### src/rtl/picc_tx_scheduler.sv
`timescale 1ns/1ps
// -----------------------------------------------------------------------------
// picc_tx_scheduler
//
// Purpose:
//   Arbitrates between two frame requesters and schedules each accepted frame
//   onto the PICC transmitter. It waits the frame delay time (FDT) before
//   issuing a one-cycle trigger, then tracks the transmitter's busy/done status
//   with a timeout. Both status inputs come from an asynchronous clock domain
//   and are synchronised before use.
//
// Parameters:
//   FDT_CYCLES      guard delay, clk_in cycles from accept to trigger (1..2^20-1)
//   TIMEOUT_CYCLES  maximum clk_in cycles from trigger to done
//
// Ports:
//   clk_in, rst_in                 clock, asynchronous active-high reset
//   reqN_valid_in                  frame request from requester N (N = 0, 1)
//   reqN_data_in[39:0]             payload, byte 0 in bits [7:0]
//   reqN_num_bytes_in[2:0]         payload length in bytes (legal 1..5)
//   reqN_ready_out                 accept strobe (valid & ready = transfer)
//   picc_data_out[39:0]            latched payload to the transmitter
//   picc_num_bytes_out[2:0]        latched length to the transmitter
//   picc_trigger_out               one-cycle start pulse
//   picc_busy_in, picc_done_in     transmitter status (asynchronous)
//   grant_id_out                   requester owning the current frame
//   active_out                     high whenever the FSM is not IDLE
//   err_len_out, err_timeout_out   one-cycle error pulses
// -----------------------------------------------------------------------------
module picc_tx_scheduler #(
  parameter int unsigned FDT_CYCLES     = 11720,
  parameter int unsigned TIMEOUT_CYCLES = 1000000
) (
  input  logic        clk_in,
  input  logic        rst_in,
  input  logic        req0_valid_in,
  input  logic [39:0] req0_data_in,
  input  logic [2:0]  req0_num_bytes_in,
  output logic        req0_ready_out,
  input  logic        req1_valid_in,
  input  logic [39:0] req1_data_in,
  input  logic [2:0]  req1_num_bytes_in,
  output logic        req1_ready_out,
  output logic [39:0] picc_data_out,
  output logic [2:0]  picc_num_bytes_out,
  output logic        picc_trigger_out,
  input  logic        picc_busy_in,
  input  logic        picc_done_in,
  output logic        grant_id_out,
  output logic        active_out,
  output logic        err_len_out,
  output logic        err_timeout_out
);

  localparam int unsigned GUARD_W = (FDT_CYCLES > 1) ? $clog2(FDT_CYCLES) : 1;
  localparam int unsigned TO_W    = (TIMEOUT_CYCLES > 1) ? $clog2(TIMEOUT_CYCLES) : 1;

  // Terminal counts. The guard counter holds 0..FDT_CYCLES-1, one value per
  // GUARD cycle. The timeout counter is 0 in TRIG and k on cycle k after it;
  // the timeout decision is taken at TIMEOUT_CYCLES-1 so that the registered
  // error pulse and the return to IDLE land exactly TIMEOUT_CYCLES after TRIG.
  localparam logic [GUARD_W-1:0] GUARD_LAST = GUARD_W'(FDT_CYCLES - 1);
  localparam logic [TO_W-1:0]    TO_LAST    = TO_W'(TIMEOUT_CYCLES - 1);

  typedef enum logic [2:0] {
    ST_IDLE,
    ST_GUARD,
    ST_TRIG,
    ST_WAIT_BUSY,
    ST_WAIT_DONE
  } state_e;

  state_e             r_state;
  state_e             w_state_nxt;
  logic               r_busy_meta;
  logic               r_busy_sync;
  logic               r_done_meta;
  logic               r_done_sync;
  logic               r_ptr;
  logic [GUARD_W-1:0] r_guard_cnt;
  logic [TO_W-1:0]    r_to_cnt;
  logic [39:0]        r_data;
  logic [2:0]         r_len;
  logic               r_gid;
  logic               r_err_len;
  logic               r_err_to;

  logic               w_sel;
  logic               w_accept;
  logic [39:0]        w_sel_data;
  logic [2:0]         w_sel_len;
  logic               w_len_ok;
  logic               w_timeout;

  // ---------------------------------------------------------------------------
  // Status synchronisers (two flops each)
  // ---------------------------------------------------------------------------
  // NOTE: sequential state uses non-blocking assignments so every flop samples
  // the pre-edge value of its source, independent of statement order.
  always_ff @(posedge clk_in or posedge rst_in) begin
    if (rst_in) begin
      r_busy_meta <= 1'b0;
      r_busy_sync <= 1'b0;
      r_done_meta <= 1'b0;
      r_done_sync <= 1'b0;
    end else begin
      r_busy_meta <= picc_busy_in;
      r_busy_sync <= r_busy_meta;
      r_done_meta <= picc_done_in;
      r_done_sync <= r_done_meta;
    end
  end

  // ---------------------------------------------------------------------------
  // Round-robin arbiter. r_ptr names the requester favoured on a tie; it is set
  // to the opposite of every winner so the last-granted side loses the next tie.
  // ---------------------------------------------------------------------------
  always_comb begin
    if (req0_valid_in && req1_valid_in) w_sel = r_ptr;
    else                                w_sel = req1_valid_in;
  end

  assign w_accept   = (r_state == ST_IDLE) && (req0_valid_in || req1_valid_in);
  assign w_sel_data = w_sel ? req1_data_in : req0_data_in;
  assign w_sel_len  = w_sel ? req1_num_bytes_in : req0_num_bytes_in;
  assign w_len_ok   = (w_sel_len != 3'd0) && (w_sel_len <= 3'd5);

  // Ready is gated by reset because the FSM sits in IDLE while reset is held.
  assign req0_ready_out = !rst_in && (r_state == ST_IDLE) && req0_valid_in && !w_sel;
  assign req1_ready_out = !rst_in && (r_state == ST_IDLE) && req1_valid_in &&  w_sel;

  // ---------------------------------------------------------------------------
  // FSM
  // ---------------------------------------------------------------------------
  always_ff @(posedge clk_in or posedge rst_in) begin
    if (rst_in) r_state <= ST_IDLE;
    else        r_state <= w_state_nxt;
  end

  // NOTE: every signal written here gets a default first, so no path through
  // the case statement can leave one unassigned and infer a latch.
  always_comb begin
    w_state_nxt = r_state;
    w_timeout   = 1'b0;
    case (r_state)
      ST_IDLE: begin
        if (w_accept && w_len_ok) w_state_nxt = ST_GUARD;
      end
      ST_GUARD: begin
        if (r_guard_cnt == GUARD_LAST) w_state_nxt = ST_TRIG;
      end
      ST_TRIG: begin
        w_state_nxt = ST_WAIT_BUSY;
      end
      ST_WAIT_BUSY, ST_WAIT_DONE: begin
        // done is tested first so it wins over a coincident timeout
        if (r_done_sync) begin
          w_state_nxt = ST_IDLE;
        end else if (r_to_cnt == TO_LAST) begin
          w_state_nxt = ST_IDLE;
          w_timeout   = 1'b1;
        end else if (r_state == ST_WAIT_BUSY && r_busy_sync) begin
          w_state_nxt = ST_WAIT_DONE;
        end
      end
      default: w_state_nxt = ST_IDLE;
    endcase
  end

  // ---------------------------------------------------------------------------
  // Counters: each counts only in its own states and is held at zero elsewhere,
  // so it clears on state exit and never reaches a wrap point.
  // ---------------------------------------------------------------------------
  always_ff @(posedge clk_in or posedge rst_in) begin
    if (rst_in) begin
      r_guard_cnt <= '0;
      r_to_cnt    <= '0;
    end else begin
      if (r_state == ST_GUARD && r_guard_cnt != GUARD_LAST) r_guard_cnt <= r_guard_cnt + 1'b1;
      else                                                  r_guard_cnt <= '0;

      if ((r_state == ST_TRIG || r_state == ST_WAIT_BUSY || r_state == ST_WAIT_DONE)
          && r_to_cnt != TO_LAST)
        r_to_cnt <= r_to_cnt + 1'b1;
      else
        r_to_cnt <= '0;
    end
  end

  // ---------------------------------------------------------------------------
  // Frame latch, arbitration pointer and error pulses
  // ---------------------------------------------------------------------------
  always_ff @(posedge clk_in or posedge rst_in) begin
    if (rst_in) begin
      r_data    <= '0;
      r_len     <= '0;
      r_gid     <= 1'b0;
      r_ptr     <= 1'b0;
      r_err_len <= 1'b0;
      r_err_to  <= 1'b0;
    end else begin
      // Illegal lengths are still accepted: the frame is latched and the
      // pointer advances, only the FSM refuses to leave IDLE.
      if (w_accept) begin
        r_data <= w_sel_data;
        r_len  <= w_sel_len;
        r_gid  <= w_sel;
        r_ptr  <= ~w_sel;
      end
      r_err_len <= w_accept && !w_len_ok;
      r_err_to  <= w_timeout;
    end
  end

  assign picc_data_out      = r_data;
  assign picc_num_bytes_out = r_len;
  assign grant_id_out       = r_gid;
  assign picc_trigger_out   = (r_state == ST_TRIG);
  assign active_out         = (r_state != ST_IDLE);
  assign err_len_out        = r_err_len;
  assign err_timeout_out    = r_err_to;

endmodule

### config.mk
export PLATFORM = ihp-sg13g2
export DESIGN_NAME = picc_tx_scheduler
export DESIGN_NICKNAME = d
export VERILOG_FILES = /design/src/rtl/picc_tx_scheduler.sv
export SDC_FILE = /design/constraint.sdc
export NUM_CORES = 1
export LEC_CHECK = 0
export BUFFER_PORTS_ARGS = -buffer_cell sg13g2_buf_2
export CELL_PAD_IN_SITES_DETAIL_PLACEMENT = 2
export CELL_PAD_IN_SITES_GLOBAL_PLACEMENT = 2
export CORE_UTILIZATION = 37
export CTS_BUF_LIST = sg13g2_buf_8
export DETAILED_ROUTE_END_ITERATION = 10
export MAX_ROUTING_LAYER = Metal4
export PLACE_DENSITY_LB_ADDON = 0.1
export SLEW_MARGIN = 25
export SYNTH_ARGS = -nofsm -noshare
export SYNTH_HDL_FRONTEND = slang
export SYNTH_SLANG_ARGS = --single-unit
### constraint.sdc
create_clock -name clk_in -period 4.35 [get_ports clk_in]
set_input_delay 0.435 -clock clk_in [delete_from_list [all_inputs] [get_ports clk_in]]
set_output_delay 0.435 -clock clk_in [all_outputs]
set_load 0.05 [all_outputs]
### ihp-sg13g2_excerpts/config.mk
# Excerpt of ihp-sg13g2/config.mk
# A value set with ?= is a default, which the design's own settings replace.
export DONT_USE_CELLS += \
sg13g2_lgcp_1 \
sg13g2_sighold \
sg13g2_slgcp_1 \
sg13g2_dfrbp_2
export MIN_ROUTING_LAYER    ?= Metal2
export MAX_ROUTING_LAYER    ?= Metal5
### ihp-sg13g2_excerpts/tech.lef
# Excerpt of ihp-sg13g2/lef/sg13g2_tech.lef
LAYER Metal2
  TYPE ROUTING ;
  DIRECTION VERTICAL ;
  PITCH 0.48 ;
  WIDTH 0.20 ;
END Metal2
LAYER Metal3
  TYPE ROUTING ;
  DIRECTION HORIZONTAL ;
  PITCH 0.42 ;
  WIDTH 0.20 ;
END Metal3
LAYER Metal4
  TYPE ROUTING ;
  DIRECTION VERTICAL ;
  PITCH 0.48 ;
  WIDTH 0.20 ;
END Metal4
LAYER Metal5
  TYPE ROUTING ;
  DIRECTION HORIZONTAL ;
  PITCH 0.42 ;
  WIDTH 0.20 ;
END Metal5
# Excerpt of ihp-sg13g2/lef/sg13g2_stdcell.lef
SITE CoreSite
  CLASS CORE ;
  SIZE 0.48 BY 3.78 ;
END CoreSite
### ihp-sg13g2_excerpts/setRC.tcl
# Excerpt of ihp-sg13g2/setRC.tcl
# Resistance in kohm and capacitance in pF, per um of wire. Final timing uses extracted values instead.
set_layer_rc -layer Metal2 -resistance 2.53519E-03 -capacitance 1.69121E-04
set_layer_rc -layer Metal3 -resistance 1.54329E-03 -capacitance 1.82832E-04
set_layer_rc -layer Metal4 -resistance 6.31424E-04 -capacitance 1.66454E-04
set_layer_rc -layer Metal5 -resistance 6.84051E-04 -capacitance 8.57431E-05
set_wire_rc -signal -resistance 2.07259E-03 -capacitance 1.73072E-04
set_wire_rc -clock -resistance 2.48603E-03 -capacitance 1.44812E-04
### ihp-sg13g2_excerpts/cells.lib
/* Parts of the Liberty data used for synthesis and timing (excerpt, values as in the source). It
   holds, for a selection of cell families, the type with the most instances after synthesis. Some
   cells of the worst setup path after layout are included. Delay tables are given for some arcs of
   that path, cut to the rows and columns near its slews and loads. Where several tables fit an
   arc's edges, the slowest sets its delay; tables that set no delay on this path are left out.
   Further tables are examples, with their first few index points only. Everything else is left out.
   */
/* ihp-sg13g2/lib/sg13g2_stdcell_typ_1p20V_25C.lib */
library (sg13g2_stdcell_typ_1p20V_25C) {
  delay_model : table_lookup;
  capacitive_load_unit (1,pf);
  leakage_power_unit : "1pW";
  time_unit : "1ns";
  voltage_unit : "1V";
  input_threshold_pct_fall : 50;
  input_threshold_pct_rise : 50;
  nom_temperature : 25;
  nom_voltage : 1.2;
  output_threshold_pct_fall : 50;
  output_threshold_pct_rise : 50;
  slew_lower_threshold_pct_fall : 20;
  slew_lower_threshold_pct_rise : 20;
  slew_upper_threshold_pct_fall : 80;
  slew_upper_threshold_pct_rise : 80;
  operating_conditions (sg13g2_stdcell_typ_1p20V_25C) {
    process : 1;
    temperature : 25;
    voltage : 1.2;
  }
  lu_table_template (TIMING_DELAY_7x7ds1) {
    variable_1 : input_net_transition;
    variable_2 : total_output_net_capacitance;
  }
  power_lut_template (passive_POWER_7x1ds1) {
    variable_1 : input_transition_time;
  }
  cell (sg13g2_a22oi_1) {
    area : 10.8486;
    cell_leakage_power : 138.865;
    pin (Y) {
      direction : "output";
      function : "!((A1*A2)+(B1*B2))";
      max_capacitance : 0.3;
    }
    pin (A1) {
      direction : "input";
      capacitance : 0.00310361;
    }
    pin (A2) {
      direction : "input";
      capacitance : 0.00309569;
    }
    pin (B1) {
      direction : "input";
      capacitance : 0.00303787;
    }
    pin (B2) {
      direction : "input";
      capacitance : 0.00301539;
    }
  }
  cell (sg13g2_buf_1) {
    area : 7.2576;
    pin (X) {
      direction : "output";
      function : "A";
      max_capacitance : 0.3;
      timing () {
        related_pin : "A";
        timing_sense : positive_unate;
        timing_type : combinational;
        cell_rise (TIMING_DELAY_7x7ds1) {
          index_1 ("0.0966, 0.174, 0.3294, 0.6408, 1.263");
          index_2 ("0.0234, 0.039, 0.0648, 0.108");
          values ( \
            "0.149228, 0.192875, 0.26469, 0.385024", \
            "0.170779, 0.214343, 0.286279, 0.406452", \
            "0.202704, 0.246186, 0.317797, 0.437829", \
            "0.249008, 0.292117, 0.363637, 0.483223", \
            "0.315172, 0.358203, 0.429152, 0.5489" \
          );
        }
      }
    }
    pin (A) {
      direction : "input";
      capacitance : 0.00226339;
    }
  }
  cell (sg13g2_dfrbpq_1) {
    area : 48.9888;
    cell_leakage_power : 510.516;
    pin (Q) {
      direction : "output";
      function : "IQ";
      max_capacitance : 0.3;
      timing () {
        related_pin : "CLK";
        timing_sense : non_unate;
        timing_type : rising_edge;
        cell_rise (TIMING_DELAY_7x7ds1) {
          index_1 ("0.0186, 0.0966");
          index_2 ("0.0234, 0.039");
          values ( \
            "0.221556, 0.264872", \
            "0.259702, 0.303134" \
          );
        }
      }
    }
    pin (CLK) {
      direction : "input";
      capacitance : 0.00276968;
      internal_power () {
        rise_power (passive_POWER_7x1ds1) {
          index_1 ("0.0186, 0.0966, 0.174");
          values ( \
            "0.0110468, 0.0106605, 0.0106869" \
          );
        }
      }
    }
    pin (D) {
      direction : "input";
      capacitance : 0.00141962;
    }
    pin (RESET_B) {
      direction : "input";
      capacitance : 0.00508666;
    }
    ff (IQ,IQN) {
      clear : "RESET_B'";
      clocked_on : "CLK";
      next_state : "D";
    }
  }
  cell (sg13g2_nand2_1) {
    area : 7.2576;
    cell_leakage_power : 81.2456;
    pin (Y) {
      direction : "output";
      function : "!(A*B)";
      max_capacitance : 0.3;
    }
    pin (A) {
      direction : "input";
      capacitance : 0.00288593;
    }
    pin (B) {
      direction : "input";
      capacitance : 0.00297812;
    }
  }
  cell (sg13g2_nand4_1) {
    area : 10.8864;
    pin (Y) {
      direction : "output";
      function : "!(A*B*C*D)";
      max_capacitance : 0.3;
      timing () {
        related_pin : "B";
        timing_sense : negative_unate;
        timing_type : combinational;
        cell_fall (TIMING_DELAY_7x7ds1) {
          index_1 ("0.0966, 0.174");
          index_2 ("0.001, 0.0234, 0.039, 0.0648");
          values ( \
            "0.0971045, 0.281225, 0.404159, 0.607289", \
            "0.115536, 0.311595, 0.435433, 0.638403" \
          );
        }
      }
    }
    pin (A) {
      direction : "input";
      capacitance : 0.00287103;
    }
    pin (B) {
      direction : "input";
      capacitance : 0.00301034;
    }
    pin (C) {
      direction : "input";
      capacitance : 0.00302907;
    }
    pin (D) {
      direction : "input";
      capacitance : 0.00299934;
    }
  }
  cell (sg13g2_nor3_2) {
    area : 16.3296;
    pin (Y) {
      direction : "output";
      function : "!(A+B+C)";
      max_capacitance : 0.6;
      timing () {
        related_pin : "C";
        timing_sense : negative_unate;
        timing_type : combinational;
        cell_rise (TIMING_DELAY_7x7ds1) {
          index_1 ("0.3294, 0.6408, 1.263");
          index_2 ("0.001, 0.0468");
          values ( \
            "0.103388, 0.372808", \
            "0.131708, 0.469908", \
            "0.171893, 0.606864" \
          );
        }
      }
    }
    pin (A) {
      direction : "input";
      capacitance : 0.00575969;
    }
    pin (B) {
      direction : "input";
      capacitance : 0.0057518;
    }
    pin (C) {
      direction : "input";
      capacitance : 0.00557185;
    }
  }
  cell (sg13g2_o21ai_1) {
    area : 9.072;
    cell_leakage_power : 126.64;
    pin (Y) {
      direction : "output";
      function : "!((A1+A2)*B1)";
      max_capacitance : 0.3;
      timing () {
        related_pin : "B1";
        timing_sense : negative_unate;
        timing_type : combinational;
        when : "(!A1 * A2)";
        cell_rise (TIMING_DELAY_7x7ds1) {
          index_1 ("0.174, 0.3294");
          index_2 ("0.0234, 0.039, 0.0648");
          values ( \
            "0.18345, 0.241251, 0.329751", \
            "0.241576, 0.311932, 0.411152" \
          );
        }
      }
    }
    pin (A1) {
      direction : "input";
      capacitance : 0.00337155;
    }
    pin (A2) {
      direction : "input";
      capacitance : 0.0033406;
    }
    pin (B1) {
      direction : "input";
      capacitance : 0.00320963;
    }
  }
}
# Yosys cells after proc, flatten, opt, wreduce, memory -nomap -nowiden
# Cells that the tools add are included.
# classes
add_sub_neg	2
multipliers	0
div	0
n_lt_le_gt_ge	1
eq_ne	11
shift	0
muxes	14
bitwise_logic	1
n_reduce_logical	24
# op_table
cell	n
$mux 40	1
$add 20x1->20 const B	1
$eq 20x20->1 const B	1
$mux 20	1
$ne 20x20->1 const B	1
$mux 3	6
$add 14x1->14 const B	1
$eq 14x14->1 const B	1
$mux 14	1
$ne 14x14->1 const B	1
$logic_and 1x1->1	13
$pmux 3 s4	1
$eq 3x2->1 const B	2
$reduce_bool 3->1	2
$mux 1	4
$ne 4x4->1 const B	1
$eq 3x1->1 const B	1
$eq 3x3->1 const B	1
$le 3x3->1 const B	1
$logic_not 1->1	3
$logic_not 3->1	1
$logic_or 1x1->1	3
$reduce_and 3->1	1
$ne 2x1->1 const B	1
3 further kinds	3
# totals
reg_bits	88
latchBits	0
ram_bits	0
romBits	0
input_bits	92
out_inout_bits	50
wordCells	66
mem_count	0

# Logic depth before layout (Yosys ltp)
# depth
ltp_word	8
mapped_depth	8
mapped_depth_nobuf	5

# Worst setup path after synthesis
# No wires, ideal clock.
# synth_timing
path_type	in2out
start	input rst_in
end	output req0_ready_out
arrival_time_ns	2.211
path_slack_ns	1.704
path_stages	2
path_cell_list	inv_1 > and3_1
# synth_between
elab_chain_cells	4
# synth_lines
element	line	text
from (decl)	35	input logic rst_in,
$logic_not 1->1 (no source line)	n/a	
$logic_and 1x1->1 (3 in series)	129	assign req0_ready_out = !rst_in && (r_state == ST_IDLE) && req0_valid_in && !w_sel;
to (decl)	39	output logic req0_ready_out,
# No other way between the ends.

# Worst setup path after layout
# layout_timing
start	register r_to_cnt[0]
end	register r_to_cnt[14]
# layout_between
elab_chain_cells	3
word_cells_on_any_way	4
cone_classes	1 x add/sub; 1 x eq/ne; 1 x mux; 1 x reduce/logical
# layout_lines
element	line	text
from (decl)	81	logic [TO_W-1:0] r_to_cnt;
from (signal assigned)	184	r_to_cnt <= r_to_cnt + 1'b1;
branches (longest 2 deep; another with $add 20x1->20)	n/a	
$mux 20 *	182	if ((r_state == ST_TRIG || r_state == ST_WAIT_BUSY || r_state == ST_WAIT_DONE)
# Every way passes the cells marked *.
# A chain may end at the register's enable or synchronous reset.

# The excerpt's cells in the synthesized netlist
# synth_cell_usage
cell_type	n	total_area_um2
dfrbpq_1	88	4311.0
nand2_1	56	406.4
o21ai_1	47	426.4
a22oi_1	41	444.8
buf_1	20	145.2
nand4_1	12	130.6
nor3_2	1	16.3
types not in the excerpt (22)	144	1462.4
all cells	409	7343.1

# Worst setup path after layout, arc by arc
# Loads are pin plus wire capacitance. Wire resistance can move a delay away from a plain table lookup.
# layout_launch
path_type	reg2reg
launch_clock_arrival_ns	0.2236
# layout_path_arcs
cell_type	pins	edges	input_wire_delay_ns	input_slew_ns	load_pF	cell_delay_ns	out_arrival_ns
dfrbpq_1	CLK->Q	rise->rise	0.0000	0.0299	0.0236	0.2276	0.4512
nand4_1	B->Y	rise->fall	0.0001	0.1019	0.0384	0.4011	0.8525
nor3_2	C->Y	fall->rise	0.0006	0.4367	0.0158	0.2080	1.0611
nand4_1	A->Y	rise->fall	0.0002	0.1829	0.0208	0.2829	1.3441
o21ai_1	B1->Y	fall->rise	0.0003	0.2691	0.0342	0.2641	1.6085
buf_1	A->X	rise->rise	0.0002	0.3586	0.0246	0.2102	1.8189
buf_1	A->X	rise->rise	0.0002	0.1085	0.0424	0.2050	2.0242
nor2_1	A->Y	rise->fall	0.0007	0.1778	0.0034	0.0771	2.1019
# layout_path_end
arrival_time_ns	2.1020
t_required_ns	4.4516
path_slack_ns	2.3497

==> impl_summary.md <==
Floorplanning
142 I/O pins were placed. The die span in y is 176 µm. The width of the die is 176 µm. The number of cell rows is 36.

The die covers 0.0309 mm². The initial standard-cell utilization of the core is 0.385. The number of well taps is 0. The total area inside the core boundary comes to 0.0191 mm².

Setup path
The path type of the worst setup path is reg2reg. STA classifies the critical path startpoint as a register. For this design, the slowest cell found on the critical path is sg13g2_nand4_1. The data required time of the critical path is 4.45 ns. The worst setup path is captured at a register.

Of all nets on the critical path, the largest fanout is 8. The delay of the slowest cell on the worst path is 0.40 ns. For the worst setup path, the data arrival time is 2.10 ns. Broken down by cell family, the worst path's largest delay share belongs to simple AND/OR/NAND/NOR gates. The number of buffers and inverters on the critical path is 2. Traced cell by cell, the critical path runs through nand4_1, nor3_2, nand4_1, o21ai_1, buf_1, buf_1, nor2_1.

Power
The overall power is 1.77 mW. Across the VDD grid, the largest voltage drop is 2.92 mV. The analysis attributes to cell leakage a power of 654 nW.

For this design the ratio of total power to cell area is 194 mW/mm².

Detailed routing
The first-pass detailed-route iteration total is 4. In the routed design, unresolved DRC markers number 0. Using the TritonRoute via totals, the vias-per-cell ratio works out to 5.83. The number of vias after detailed routing is 3467. The wire length after detailed routing is 18200 µm. Dividing the detail-routed wire length by the instance count gives 30.7 µm. The initial detailed-routing violation count is 94. Once detail routing completed, the nets flagged for antenna violations numbered 0.

Logic synthesis
The post-synth net total is 501. The most used flip-flop cell after synthesis is sg13g2_dfrbpq_1. The number of distinct standard cells referenced by the synthesized netlist is 29.

Counting flops and latches in the post-synthesis netlist gives 88. Averaged over all synthesized cells, the footprint is 18.0 µm². For this run, the register share of the synthesized area comes to 0.587. The number of warnings issued by yosys is 1. The mapped cell area is 0.00734 mm². The post-synthesis instance total is 409.

Place
The detailed-placement wirelength estimate is 14900 µm. After detailed placement, the total cell area comes to 0.00871 mm². The placer's final routability congestion estimate is 0.745. The placed instance count is 570. Buffers placed on the I/O ports in this run total 141.

Timing
The top achievable clock speed is 500 MHz. Setup violations remaining at the end of the flow were counted as 0. The final max-slew violation count is 0.

On the final layout, the worst hold slack is 0.191 ns. After routing, the total negative slack on setup checks comes to 0 ns. The setup clock skew after layout is 0.00298 ns.

The relative max-transition margin is 0.826. The number of failing hold endpoints at the final stage is 0. The slew at the pin with the worst max-slew slack is 0.437 ns. Setup repair after global routing left no endpoint under its margin. The max-fanout violation count is 1. The ratio of final minimum period to clock period is 0.460. The final critical path time including I/O delays and setup is 2.00 ns.

Global routing
For this run, the total global-route usage over all layers was measured as 0.113. For this run the aggregate overflow at the end of global routing stands at 0. The pin count of the biggest net entering global routing is 17.

The wire length of the first global-routing pass is 28400 µm. The via count of the first global-routing pass was 4034. The initial antenna violation count is 0.

CTS
The number of clock sinks is 88. The clock tree from TritonCTS is built. Post-CTS timing repair inserted 0 buffers for setup. The maximum level of the CTS H-tree is 4. The root buffer cell chosen for the clock tree is sg13g2_buf_8. Buffers inserted during clock tree synthesis total 17.

The count of hold-fix buffers inserted at cts is 0. The post-CTS clock slew at the launch and capture registers of the worst setup and hold paths is 0.03 ns. The number of gates resized after CTS was 0. The clock passes through at most 2 buffers.

For the worst-skew pair, the clock arrives at the later sink with an insertion delay of 0.22 ns.

Finish
The most common cell after layout, fill and taps aside is sg13g2_buf_2. The final non-filler cell total is 595. In the final design database the tool counted 681 nets. After filler insertion, the fill cell instance count of the layout stands at 1237. The library cells used most frequently in the layout, excluding fill and tap cells, are 141 x sg13g2_buf_2, 88 x sg13g2_dfrbpq_1, 56 x sg13g2_nand2_1. The count of inserted antenna diode cells is 0. The share of final-layout standard cells stronger than drive strength 1 is 0.274. The finished cells cover 0.00915 mm². The area growth from synthesis to final layout is 24.6%.

Outcome
The run finished, with violations left. The final reports fail on max-fanout violations.

Job
The tool flagged a number of max-cap violations equal to 0.

Hold path
The tightest min-delay check is of the reg2reg type.
==> path summary, 6_finish.rpt <==
path / startpoint / to / slack (ns) / cells after the start
max: r_to_cnt[0] / r_to_cnt[14] / 2.35 / 7
min: r_done_meta / r_done_sync / 0.19 / 0
max reg2reg: r_to_cnt[0] / r_to_cnt[14] / 2.35 / 7
min reg2reg: r_done_meta / r_done_sync / 0.19 / 0
max in group asynchronous: rst_in / r_to_cnt[12] / 2.98 / 6
min in group asynchronous: rst_in / r_state[2] / 0.65 / 3
==> power breakdown <==
part	switching (mW)	internal (mW)
Combinational	0.0987	0.0523
Sequential	0.00958	1.11
Clock	0.208	0.290
Total	0.316	1.46
==> worst register-to-register path: stages, from the launching register on <==
cell and delay [ns]:
sg13g2_dfrbpq_1 0.23, sg13g2_nand4_1 0.40, sg13g2_nor3_2 0.21, sg13g2_nand4_1 0.28
sg13g2_o21ai_1 0.26, sg13g2_buf_1 0.21, sg13g2_buf_1 0.21, sg13g2_nor2_1 0.08
==> per-layer routing <==
layer | vias up | track usage | wire length [µm] | share of wire
Metal1 | 1860 | - | - | -
Metal2 | 1598 | 0.213 | 10600 | 0.58
Metal3 | 9 | 0.122 | 7550 | 0.41
Metal4 | 0 | 0 | 87 | 0.0048
Metal5 | - | - | 0 | 0
==> kinds of logic after synthesis <==
| kind of cell | count (synthesis) | synth area share |
|---|---|---|
| and+or+nand+nor | 151 | 0.172 |
| AOI/OAI and AO/OA | 100 | 0.135 |
| DFF | 88 | 0.587 |
| buffers and inverters | 38 | 0.0423 |
| xor gates and xnor gates | 32 | 0.0633 |
==> registers in the layout (all words and copies together) (netlist names) <==
signal              flops
err_timeout_out         1
r_done_meta             1
r_ptr                   1
r_guard_cnt            14
r_busy_meta             1
r_state                 3
r_done_sync             1
r_to_cnt               20
picc_num_bytes_out      3
grant_id_out            1
r_busy_sync             1
picc_data_out          40
err_len_out             1
==> layout make-up <==
type	count	area [µm²]	area share
Timing Repair Buffer	184	1590	0.174
Inverter	15	81.6	0.00892
Clock buffer	17	401	0.0438
Clock inverter	8	43.5	0.00476
Sequential cell	88	4310	0.471
Multi-Input combinational cell	283	2720	0.298
==> synth_stat cells (all sizes together), types with 2 or more instances <==
master | instances | area (µm²)
xor2 | 17 | 247
a21oi | 9 | 81.6
xnor2 | 15 | 218
nand2 | 56 | 406
a22oi | 41 | 445
nand3 | 11 | 99.8
and2 | 5 | 45.4
nand4 | 12 | 131
nor2b | 3 | 30.8
o21ai | 47 | 426
and3 | 2 | 25.4
dfrbpq | 88 | 4310
nor3 | 12 | 116
inv | 15 | 81.6
nor2 | 43 | 319
a21o | 2 | 25.4
nor4 | 4 | 54.4
buf | 23 | 229
==> metrics by stage <==
step,utilization,setup slack (ns)
after floorplan,-,1.70
after global placement,0.457,2.51
after detailed placement,0.457,2.33
after CTS,0.480,2.32
after global routing,0.480,2.08
final,0.480,2.35
No activity file was read; power rests on OpenSTA's default activity.
